--- src/rtl/kd_pkg.sv ---
// kd_pkg: sizes, FSM states and heap-index helpers shared by the kd-tree sort controller.
package kd_pkg;
  localparam int dim = 3;
  localparam int data_range = 255;
  localparam int dim_size = $clog2(data_range);
  localparam int center_size = dim * dim_size;
  localparam int axis_size = $clog2(dim);
  typedef logic [center_size-1:0] center_t;
  typedef logic [axis_size-1:0] axis_t;
  typedef enum logic [3:0] {IDLE, RD_P, RD_L, RD_R, CAPT, EVAL, WR_L, WR_P, WR_R, NEXT, DONE} state_t;
  function automatic int left_child(int i);
    return 2 * i + 1;
  endfunction
  function automatic int right_child(int i);
    return 2 * i + 2;
  endfunction
  function automatic int depth_of(int i);
    int d = 0;
    for (int b = 1; b < 31; b++) if ((i + 1) >> b != 0) d = b;
    return d;
  endfunction
endpackage

--- src/rtl/kd_sort_ctrl_if.sv ---
// kd_sort_ctrl_if: node RAM port plus compare-exchange element bundle of the kd-tree sorter.
interface kd_sort_ctrl_if #(parameter int levels = 3);
  import kd_pkg::*;
  localparam int addr_size = $clog2(2 ** levels - 1);
  logic mem_re, mem_we, ce_en, ce_sorting;
  logic ce_left_switch, ce_parent_switch, ce_right_switch;
  logic [addr_size-1:0] mem_raddr, mem_waddr;
  center_t mem_rdata, mem_wdata;
  center_t ce_left, ce_parent, ce_right, ce_new_left, ce_new_parent, ce_new_right;
  axis_t ce_axis;
  modport master(
    output mem_re, mem_raddr, mem_we, mem_waddr, mem_wdata,
    output ce_en, ce_sorting, ce_left, ce_parent, ce_right, ce_axis,
    input mem_rdata, ce_new_left, ce_new_parent, ce_new_right,
    input ce_left_switch, ce_parent_switch, ce_right_switch
  );
  modport slave(
    input mem_re, mem_raddr, mem_we, mem_waddr, mem_wdata,
    input ce_en, ce_sorting, ce_left, ce_parent, ce_right, ce_axis,
    output mem_rdata, ce_new_left, ce_new_parent, ce_new_right,
    output ce_left_switch, ce_parent_switch, ce_right_switch
  );
endinterface

--- src/rtl/kd_sort_ctrl.sv ---
// kd_sort_ctrl: sweeps every internal node of a heap-indexed kd-tree through the shared CE,
// writing back only switched entries, until a pass is clean or the pass limit is reached.
module kd_sort_ctrl
  import kd_pkg::*;
#(
  parameter int levels = 3,
  parameter int max_passes = 8
) (
  input  logic clk,
  input  logic rst,
  input  logic start,
  output logic busy,
  output logic done,
  output logic timeout,
  output logic [$clog2(max_passes+1)-1:0] pass_cnt,
  kd_sort_ctrl_if.master bus
);
  localparam int internal = 2 ** (levels - 1) - 1;
  localparam int addr_size = $clog2(2 ** levels - 1);
  localparam int pass_size = $clog2(max_passes + 1);
  typedef logic [addr_size-1:0] addr_t;
  state_t state_q, state_d;
  addr_t i_q, i_d, lchild, rchild;
  axis_t axis_q, axis_d;
  logic [pass_size-1:0] pass_q, pass_d, pass_inc;
  logic dirty_q, dirty_d, timeout_q, timeout_d, last_node, step_depth;
  center_t par_q, par_d, lft_q, lft_d, rgt_q, rgt_d;
  center_t new_l_q, new_l_d, new_p_q, new_p_d, new_r_q, new_r_d;
  logic [2:0] sw_q, sw_d;  // {left, parent, right}
  assign lchild = addr_t'(left_child(int'(i_q)));
  assign rchild = addr_t'(right_child(int'(i_q)));
  assign last_node = i_q == addr_t'(internal - 1);
  assign step_depth = ((int'(i_q) + 2) & (int'(i_q) + 1)) == 0;
  assign pass_inc = pass_q + 1'b1;
  always_ff @(posedge clk or negedge rst) begin
    if (!rst) begin
      state_q <= IDLE; i_q <= '0; axis_q <= '0; pass_q <= '0; dirty_q <= 1'b0; timeout_q <= 1'b0;
      par_q <= '0; lft_q <= '0; rgt_q <= '0; new_l_q <= '0; new_p_q <= '0; new_r_q <= '0; sw_q <= '0;
    end else begin
      state_q <= state_d; i_q <= i_d; axis_q <= axis_d; pass_q <= pass_d; dirty_q <= dirty_d;
      timeout_q <= timeout_d; par_q <= par_d; lft_q <= lft_d; rgt_q <= rgt_d;
      new_l_q <= new_l_d; new_p_q <= new_p_d; new_r_q <= new_r_d; sw_q <= sw_d;
    end
  end
  always_comb begin
    state_d = state_q; i_d = i_q; axis_d = axis_q; pass_d = pass_q; dirty_d = dirty_q;
    timeout_d = timeout_q; par_d = par_q; lft_d = lft_q; rgt_d = rgt_q;
    new_l_d = new_l_q; new_p_d = new_p_q; new_r_d = new_r_q; sw_d = sw_q;
    unique case (state_q)
      IDLE: if (start) begin
        state_d = RD_P; i_d = '0; axis_d = '0; pass_d = '0; dirty_d = 1'b0; timeout_d = 1'b0;
      end
      RD_P: state_d = RD_L;
      RD_L: begin par_d = bus.mem_rdata; state_d = RD_R; end
      RD_R: begin lft_d = bus.mem_rdata; state_d = CAPT; end
      CAPT: begin rgt_d = bus.mem_rdata; state_d = EVAL; end
      EVAL: begin
        new_l_d = bus.ce_new_left; new_p_d = bus.ce_new_parent; new_r_d = bus.ce_new_right;
        sw_d = {bus.ce_left_switch, bus.ce_parent_switch, bus.ce_right_switch};
        state_d = bus.ce_left_switch ? WR_L : bus.ce_parent_switch ? WR_P : bus.ce_right_switch ? WR_R : NEXT;
      end
      WR_L: begin dirty_d = 1'b1; state_d = sw_q[1] ? WR_P : sw_q[0] ? WR_R : NEXT; end
      WR_P: begin dirty_d = 1'b1; state_d = sw_q[0] ? WR_R : NEXT; end
      WR_R: begin dirty_d = 1'b1; state_d = NEXT; end
      NEXT: if (!last_node) begin
        i_d = i_q + 1'b1;
        axis_d = !step_depth ? axis_q : axis_q == axis_t'(dim - 1) ? '0 : axis_q + 1'b1;
        state_d = RD_P;
      end else begin
        pass_d = pass_inc;
        if (dirty_q && int'(pass_inc) < max_passes) begin
          i_d = '0; axis_d = '0; dirty_d = 1'b0; state_d = RD_P;
        end else begin
          timeout_d = dirty_q; state_d = DONE;
        end
      end
      DONE: state_d = IDLE;
      default: state_d = IDLE;
    endcase
  end
  assign busy = state_q != IDLE && state_q != DONE;
  assign done = state_q == DONE;
  assign timeout = timeout_q;
  assign pass_cnt = pass_q;
  assign bus.mem_re = state_q inside {RD_P, RD_L, RD_R};
  assign bus.mem_raddr = state_q == RD_P ? i_q : state_q == RD_L ? lchild : state_q == RD_R ? rchild : '0;
  assign bus.mem_we = state_q inside {WR_L, WR_P, WR_R};
  assign bus.mem_waddr = state_q == WR_L ? lchild : state_q == WR_P ? i_q : state_q == WR_R ? rchild : '0;
  assign bus.mem_wdata = state_q == WR_L ? new_l_q : state_q == WR_P ? new_p_q : state_q == WR_R ? new_r_q : '0;
  assign bus.ce_en = state_q == EVAL;
  assign bus.ce_sorting = state_q == EVAL;
  assign bus.ce_left = lft_q;
  assign bus.ce_parent = par_q;
  assign bus.ce_right = rgt_q;
  assign bus.ce_axis = axis_q;
endmodule

--- src/flat_wrapper.sv ---
// flat-port wrapper written by rule: the top's interface ports become plain ports
module kd_sort_ctrl_flat import kd_pkg::*;
#(
  parameter int levels = 3,
  parameter int max_passes = 8
)
  (clk, rst, start, busy, done, timeout, pass_cnt, bus_mem_re, bus_mem_raddr, bus_mem_we, bus_mem_waddr, bus_mem_wdata, bus_ce_en, bus_ce_sorting, bus_ce_left, bus_ce_parent, bus_ce_right, bus_ce_axis, bus_mem_rdata, bus_ce_new_left, bus_ce_new_parent, bus_ce_new_right, bus_ce_left_switch, bus_ce_parent_switch, bus_ce_right_switch);
  kd_sort_ctrl_if #(.levels(levels)) bus_i ();
  input  logic clk;
  input  logic rst;
  input  logic start;
  output logic busy;
  output logic done;
  output logic timeout;
  output logic [$clog2(max_passes+1)-1:0] pass_cnt;
  output wire logic [$bits(bus_i.mem_re)-1:0] bus_mem_re;
  output wire logic [$bits(bus_i.mem_raddr)-1:0] bus_mem_raddr;
  output wire logic [$bits(bus_i.mem_we)-1:0] bus_mem_we;
  output wire logic [$bits(bus_i.mem_waddr)-1:0] bus_mem_waddr;
  output wire logic [$bits(bus_i.mem_wdata)-1:0] bus_mem_wdata;
  output wire logic [$bits(bus_i.ce_en)-1:0] bus_ce_en;
  output wire logic [$bits(bus_i.ce_sorting)-1:0] bus_ce_sorting;
  output wire logic [$bits(bus_i.ce_left)-1:0] bus_ce_left;
  output wire logic [$bits(bus_i.ce_parent)-1:0] bus_ce_parent;
  output wire logic [$bits(bus_i.ce_right)-1:0] bus_ce_right;
  output wire logic [$bits(bus_i.ce_axis)-1:0] bus_ce_axis;
  input wire logic [$bits(bus_i.mem_rdata)-1:0] bus_mem_rdata;
  input wire logic [$bits(bus_i.ce_new_left)-1:0] bus_ce_new_left;
  input wire logic [$bits(bus_i.ce_new_parent)-1:0] bus_ce_new_parent;
  input wire logic [$bits(bus_i.ce_new_right)-1:0] bus_ce_new_right;
  input wire logic [$bits(bus_i.ce_left_switch)-1:0] bus_ce_left_switch;
  input wire logic [$bits(bus_i.ce_parent_switch)-1:0] bus_ce_parent_switch;
  input wire logic [$bits(bus_i.ce_right_switch)-1:0] bus_ce_right_switch;
  assign bus_mem_re = bus_i.mem_re;
  assign bus_mem_raddr = bus_i.mem_raddr;
  assign bus_mem_we = bus_i.mem_we;
  assign bus_mem_waddr = bus_i.mem_waddr;
  assign bus_mem_wdata = bus_i.mem_wdata;
  assign bus_ce_en = bus_i.ce_en;
  assign bus_ce_sorting = bus_i.ce_sorting;
  assign bus_ce_left = bus_i.ce_left;
  assign bus_ce_parent = bus_i.ce_parent;
  assign bus_ce_right = bus_i.ce_right;
  assign bus_ce_axis = bus_i.ce_axis;
  assign bus_i.mem_rdata = bus_mem_rdata;
  assign bus_i.ce_new_left = bus_ce_new_left;
  assign bus_i.ce_new_parent = bus_ce_new_parent;
  assign bus_i.ce_new_right = bus_ce_new_right;
  assign bus_i.ce_left_switch = bus_ce_left_switch;
  assign bus_i.ce_parent_switch = bus_ce_parent_switch;
  assign bus_i.ce_right_switch = bus_ce_right_switch;
  kd_sort_ctrl #(.levels(levels), .max_passes(max_passes)) u_core (.clk(clk), .rst(rst), .start(start), .busy(busy), .done(done), .timeout(timeout), .pass_cnt(pass_cnt), .bus(bus_i));
endmodule
--- config.mk ---
export PLATFORM = asap7
export DESIGN_NAME = kd_sort_ctrl_flat
export DESIGN_NICKNAME = d
export VERILOG_FILES = /design/src/rtl/kd_pkg.sv /design/src/rtl/kd_sort_ctrl_if.sv /design/src/rtl/kd_sort_ctrl.sv /design/src/flat_wrapper.sv
export SDC_FILE = /design/constraint.sdc
export NUM_CORES = 1
export LEC_CHECK = 0
export ABC_AREA = 1
export BUFFER_PORTS_ARGS = -buffer_cell BUFx2_ASAP7_75t_R
export CAP_MARGIN = 20
export CORE_MARGIN = 1.5
export CORE_UTILIZATION = 38
export CORNER = TC
export CTS_CLUSTER_DIAMETER = 15
export DETAILED_ROUTE_END_ITERATION = 8
export GPL_TIMING_DRIVEN = 0
export PLACE_DENSITY = 0.62
export SLEW_MARGIN = 20
export SYNTH_ARGS = -nofsm -noshare
export SYNTH_HDL_FRONTEND = slang
export SYNTH_SLANG_ARGS = --single-unit
export TNS_END_PERCENT = 1
--- constraint.sdc ---
# times in ps, capacitances in fF
create_clock -name clk -period 280 [get_ports clk]
set_clock_uncertainty 10 [all_clocks]
set_input_delay 14 -clock clk [delete_from_list [all_inputs] [get_ports clk]]
set_output_delay 14 -clock clk [all_outputs]
set_load 10 [all_outputs]
==> After elaboration in Yosys (flattened, before gate mapping) <==
Cells that the tools add are included.
Widths: inputs -> output; s select.
{ "word_totals": {"input_bits": 102, "word_cells": 94, "output_inout_bits": 115, "register_bits": 161} }
{ "classes": {"magnitude_cmp": 1, "mux": 38, "eq_ne": 19, "reduce_logical": 15, "addsub": 7, "n_bitwise": 1} }
{ "op_table": {"columns": ["operator", "count"], "rows": [
  ["$mux 24", 3],
  ["$pmux 4 s10", 1],
  ["$and 32x32->32", 1],
  ["$logic_not 32->1", 1],
  ["$mux 4", 8],
  ["$mux 3", 9],
  ["$eq 4x3->1 const B", 4],
  ["$eq 4x4->1 const B", 3],
  ["$reduce_and 4->1", 3],
  ["$mux 2", 5],
  ["$reduce_bool 3->1", 3],
  ["$eq 4x2->1 const B", 2],
  ["$pmux 4 s2", 1],
  ["$mux 1", 7],
  ["$add 3x1->3 const B", 2],
  ["$pmux 3 s2", 1],
  ["$reduce_and 3->1", 2],
  ["$add 3x1->4 const B", 1],
  ["$add 3x2->4 const B", 1],
  ["$add 4x1->4 const B", 1],
  ["$eq 4x1->1 const B", 1],
  ["$logic_not 4->1", 1],
  ["$lt 4x4->1 const B", 1],
  ["$ne 2x1->1 const B", 2],
  ["15 further kinds", 17]
]} }

==> Logic depth before layout (Yosys ltp) <==
{ "depth": {"ltp_word": 6, "depth_mapped": 8} }

==> Worst setup path before layout <==
No wires, ideal clock.
{ "synth_path": {"path_type": "register -> output", "startpoint": "register u_core.state_q[0]", "endpoint": "output busy", "t_arrival_ps": 281.3, "t_required_ps": 256.0, "path_stages_with_launch": 7, "setup_slack_ps": -25.3, "path_cell_list": "DFFASRHQNx1 -> INVx3 -> NOR2x2 -> BUFx4f -> BUFx2 -> AND2x2 -> NOR2x1"} }
{ "synth_between": {"elab_chain_cells": 2, "word_cells_on_any_way": 3, "classes_between": "eq/ne: 1; reduce/logical: 2"} }
{ "synth_lines": {"columns": ["item", "line", "text"], "rows": [
  ["from (decl)", "kd_sort_ctrl.sv:22", "state_t state_q, state_d;"],
  ["from (signal assigned)", "kd_sort_ctrl.sv:40", "state_q <= state_d; i_q <= i_d; axis_q <= axis_d; pass_q <= pass_d; dirty_q <= dirty_d;"],
  ["$ne 4x4->1 / $reduce_bool 4->1 (equally long branches)", "kd_sort_ctrl.sv:81", "assign busy = state_q != IDLE && state_q != DONE;"],
  ["$logic_and 1x1->1 *", "kd_sort_ctrl.sv:81", null],
  ["to (decl)", "flat_wrapper.sv:12", "output logic busy;"]
]} }
Every way passes the cells marked *; elsewhere a longest branch is shown, timed or not.

==> Worst setup path after layout <==
{ "layout_path": {"startpoint": "register u_core.state_q[0]", "endpoint": "output bus_mem_wdata[17]"} }
{ "layout_between": {"elab_chain_cells": 4, "word_cells_on_any_way": 6, "classes_between": "eq/ne: 3; mux: 3"} }
{ "layout_lines": {"columns": ["item", "line", "text"], "rows": [
  ["$eq 4x4->1", "kd_sort_ctrl.sv:89", "assign bus.mem_wdata = state_q == WR_L ? new_l_q : state_q == WR_P ? new_p_q : state_q == WR_R ? new_r_q : '0;"],
  ["$mux 24 (2 in a row)", "kd_sort_ctrl.sv:89", null],
  ["$mux 24 *", "kd_sort_ctrl.sv:89", null],
  ["to (decl)", "flat_wrapper.sv:20", "output wire logic [$bits(bus_i.mem_wdata)-1:0] bus_mem_wdata;"]
]} }
Marked as above.

==> tab_implementation.tex <==
\begin{tabular}{lr}
\hline
Metric & Value \\
\hline
\multicolumn{2}{l}{\textbf{Worst setup path}} \\
\quad Critical path's slowest cell & DFFASRHQNx1 \\
\quad Maximum fanout along the worst path & 10 \\
\quad Crit Path Class & reg -> out \\
\quad Highest cell delay on the worst timing path & 80 ps \\
\quad Start point of the critical path & u\_core.state\_q[0] \\
\quad Data required time of the critical path & 256 ps \\
\quad Critical path endpoint category & primary output \\
\quad CP Cell Sequence & INVx3 -> NOR2x2 -> NAND2x2 -> INVx3 -> BUFx3 -> AO221x1 -> BUFx4f \\
\quad Most common cell type on the critical path & INVx3 \\
\quad Critical Path Start Type & flop \\
\quad Arrival time worst endpoint & 344 ps \\
\quad R2r startpoint & u\_core.state\_q[0] \\
\multicolumn{2}{l}{\textbf{Drt}} \\
\quad Total DRC errors in the routed layout & 0 \\
\quad Via density & 6.27 \\
\quad WL M4 & 486 um \\
\quad Average wire per standard cell & 2.12 um \\
\quad Number of iterations in the first detailed-routing pass & 4 \\
\quad DR iter-0 viols & 294 \\
\quad ANT nets after route & 0 \\
\quad Routed wire length & 3720 um \\
\quad Detailed-route via count & 11018 \\
\quad Wire length on M2 & 1200 um \\
\quad Detailed-routed wire length on M3 & 1890 um \\
\multicolumn{2}{l}{\textbf{Floorplanning}} \\
\quad Effective utilization at floorplan & 38.9\% \\
\quad Cell row count & 63 \\
\quad Floorplan die area & 415 um\^{}2 \\
\quad I/O pin count & 217 \\
\quad Die Wd & 20.4 um \\
\quad Total core area & 295 um\^{}2 \\
\quad Chip height & 20.4 um \\
\multicolumn{2}{l}{\textbf{GRT}} \\
\quad Number of global-route vias before repair & 9576 \\
\quad Maximum number of pins on one net before global-route repair & 63 \\
\quad Total congestion overflow after global routing & 0 \\
\quad All-Layer GR Usage & 9.66\% \\
\quad Wire length of the first global-routing pass & 5060 um \\
\multicolumn{2}{l}{\textbf{Final layout}} \\
\quad Antenna diode count & 0 \\
\quad Utilization after layout & 62.1\% \\
\quad Fraction of layout instances using a drive strength above 1 & 47.3\% \\
\quad Highest-count cells in the layout ignoring fill and taps & BUFx2 (597), DFFASRHQNx1 (161), TIEHIx1 (161), AO21x1 (159), INVx1 (132) \\
\quad Signed area change from the synthesized netlist to the final layout & 59.5\% \\
\quad Commonest non-fill, non-tap cell in the layout & BUFx2 \\
\quad Post-layout nets & 1719 \\
\multicolumn{2}{l}{\textbf{CTS}} \\
\quad Clock tree from TritonCTS & done \\
\quad Clock network latency to the later pin of the worst-skew pair & 86 ps \\
\quad Clock-pin slew on the worst setup and hold paths & 17 ps \\
\quad Buffer depth of the longest clock path & 2 \\
\quad Total number of H-tree levels & 4 \\
\quad Number of clock buffers inserted by TritonCTS & 17 \\
\quad TritonCTS sink count & 161 \\
\quad CTS Root Buffer Type & BUFx4 \\
\multicolumn{2}{l}{\textbf{Placement}} \\
\quad Worst setup timing slack at the placement stage & -60.1 ps \\
\quad Routability cong. & 0.542 \\
\quad HPWL Detailed & 2290 um \\
\quad Number of port buffers & 216 \\
\multicolumn{2}{l}{\textbf{Pwr}} \\
\quad Maximum vdd drop & 7.15 mV \\
\quad Leakage Power & 149 nW \\
\quad Power density normalized to cell area & 23500 mW/mm\^{}2 \\
\multicolumn{2}{l}{\textbf{Run}} \\
\quad Maximum capacitance violations & 0 \\
\multicolumn{2}{l}{\textbf{STA}} \\
\quad Final setup violation count & 52 \\
\quad Final slew viol count & 0 \\
\quad Hold Vio Cnt, Final & 0 \\
\quad Slew at the pin closest to its max-slew limit & 225 ps \\
\quad Post-route clock period utilization & 131\% \\
\quad Post-layout min period & 368 ps \\
\quad Setup WS post-layout & -88.1 ps \\
\quad Tightest slew margin relative to the limit & 29.5\% \\
\quad Setup repair after global routing missed its margin & yes \\
\quad Maximum clock frequency & 2720 MHz \\
\multicolumn{2}{l}{\textbf{Synth}} \\
\quad Dominant synthesized flop cell & DFFASRHQNx1 \\
\quad Seq/Total Area, Yosys & 53.2\% \\
\quad Flops \& latches, synth & 161 \\
\quad Synth unique cells & 35 \\
\quad Summed instance area of the synthesized netlist & 115 um\^{}2 \\
\quad Proportion of register bits with asynchronous set or reset after synthesis & 100\% \\
\quad Synthesis warning total & 1 \\
\quad Post-Synthesis Mean Instance Area & 0.143 um\^{}2 \\
\quad Cell count after synthesis & 805 \\
\multicolumn{2}{l}{\textbf{Outcome}} \\
\quad Run status & finished, violations left \\
\quad Violations in the final reports & setup timing \\
\multicolumn{2}{l}{\textbf{Worst hold path}} \\
\quad Worst min path class & in -> reg \\
\quad Hold Startpoint & bus\_ce\_new\_left[0] \\
\hline
\end{tabular}
## final timing paths
check                                         end  slack, ps  depth (start not counted)
hold / removal                  u_core.new_l_q[0]          4                          6
min in group asynchronous  u_core.bus.ce_left[14]          6                          4
setup reg to reg               u_core.pass_cnt[0]        -26                          8
max in group asynchronous      u_core.new_r_q[14]        105                          5
setup / recovery                bus_mem_wdata[17]        -88                          7
hold reg to reg                u_core.pass_cnt[1]         52                          1
## Yosys cell counts, types with 4 or more instances
cell	n	area, um^2
INVx1	135	5.90
OA21x2	4	0.408
NOR2x1	115	10.1
OR3x1	4	0.350
AOI21x1	8	0.933
AO21x1	159	13.9
BUFx3	17	1.49
AND3x1	76	6.65
BUFx2	26	1.90
DFFASRHQNx1	161	61.0
AND2x4	6	0.875
OAI21x1	9	1.05
NOR3x1	4	0.642
AND2x2	7	0.612
NAND2x1	9	0.787
NAND2x2	6	0.875
AO221x1	25	3.65
INVx2	8	0.467
## report_power, final
part	switching [mW]	internal, mW
registers	0.173	1.06
logic	1.54	0.931
clock network	0.288	0.310
total	2.01	2.30
## cell type report
cell class                      instances  area, um^2
Multi-Input combinational cell        449        43.4
Buffer                                 49        5.72
Inverter                              146        6.74
Clock inverter                         12        1.63
Fill cell                            1446         112
Clock buffer                           20        3.89
Sequential cell                       161        61.0
Tap cell                              126        3.67
Timing Repair Buffer                  632        49.9
Tie cell                              161        7.04
## kinds of logic after synthesis
logic type | after synthesis | share of synthesized area [%]
other | 1 | 0.0381
buffers and inverters | 195 | 9.41
AO/OA/AOI/OAI | 210 | 18.0
flip-flops | 161 | 53.2
XOR/XNOR | 2 | 0.280
AND/OR/NAND/NOR | 236 | 19.1
## stage by stage
stage | hold slack [ps] | instance area (um^2) | power, mW | setup TNS (ps) | cells
floorplan | -17.2 | 122 | 2.98 | -115 | 965
global placement | 28.5 | 141 | 3.40 | -7132 | 1307
detailed placement | 13.3 | 142 | 3.42 | -1728 | 1309
CTS | -36.5 | 173 | 4.25 | -2866 | 1628
global route | 0.378 | 183 | 4.43 | -3567 | 1756
finish | 3.63 | 183 | 4.31 | -2893 | 1756
## registers in the layout, indices dropped and copies added (netlist names)
register and count:
u_core.bus.ce_axis 2, u_core.bus.ce_left 24, u_core.bus.ce_parent 24, u_core.bus.ce_right 24
u_core.dirty_q 1, u_core.i_q 3, u_core.new_l_q 24, u_core.new_p_q 24
u_core.new_r_q 24, u_core.pass_cnt 4, u_core.state_q 4, u_core.sw_q 2
u_core.timeout 1
## per-layer routing
layer	share of wire [%]	up-vias	GRT usage, %
M1	-	4048	-
M2	32	5898	22.0
M3	51	925	19.6
M4	13	147	3.30
M5	3.9	0	2.36
M6	0	0	0
M7	0	-	0
## worst max-delay path: cells and delay by family, from the launching register on
kind | cells | cell delay, ps
AO/OA/AOI/OAI | 1 | 39
flip-flops | 1 | 80
buffers and inverters | 4 | 98
AND/OR/NAND/NOR | 2 | 34
## what timing repair did
action | in CTS | in global routing
gates resized for setup | 150 | 10
pin swaps | 10 | 22
setup buffers | 12 | 0
setup endpoints to repair | 102 | 93
hold buffers | 272 | 128
cloned | 3 | 0
hold endpoints to repair | 322 | 72
No activity file was read; power rests on OpenSTA's default activity.
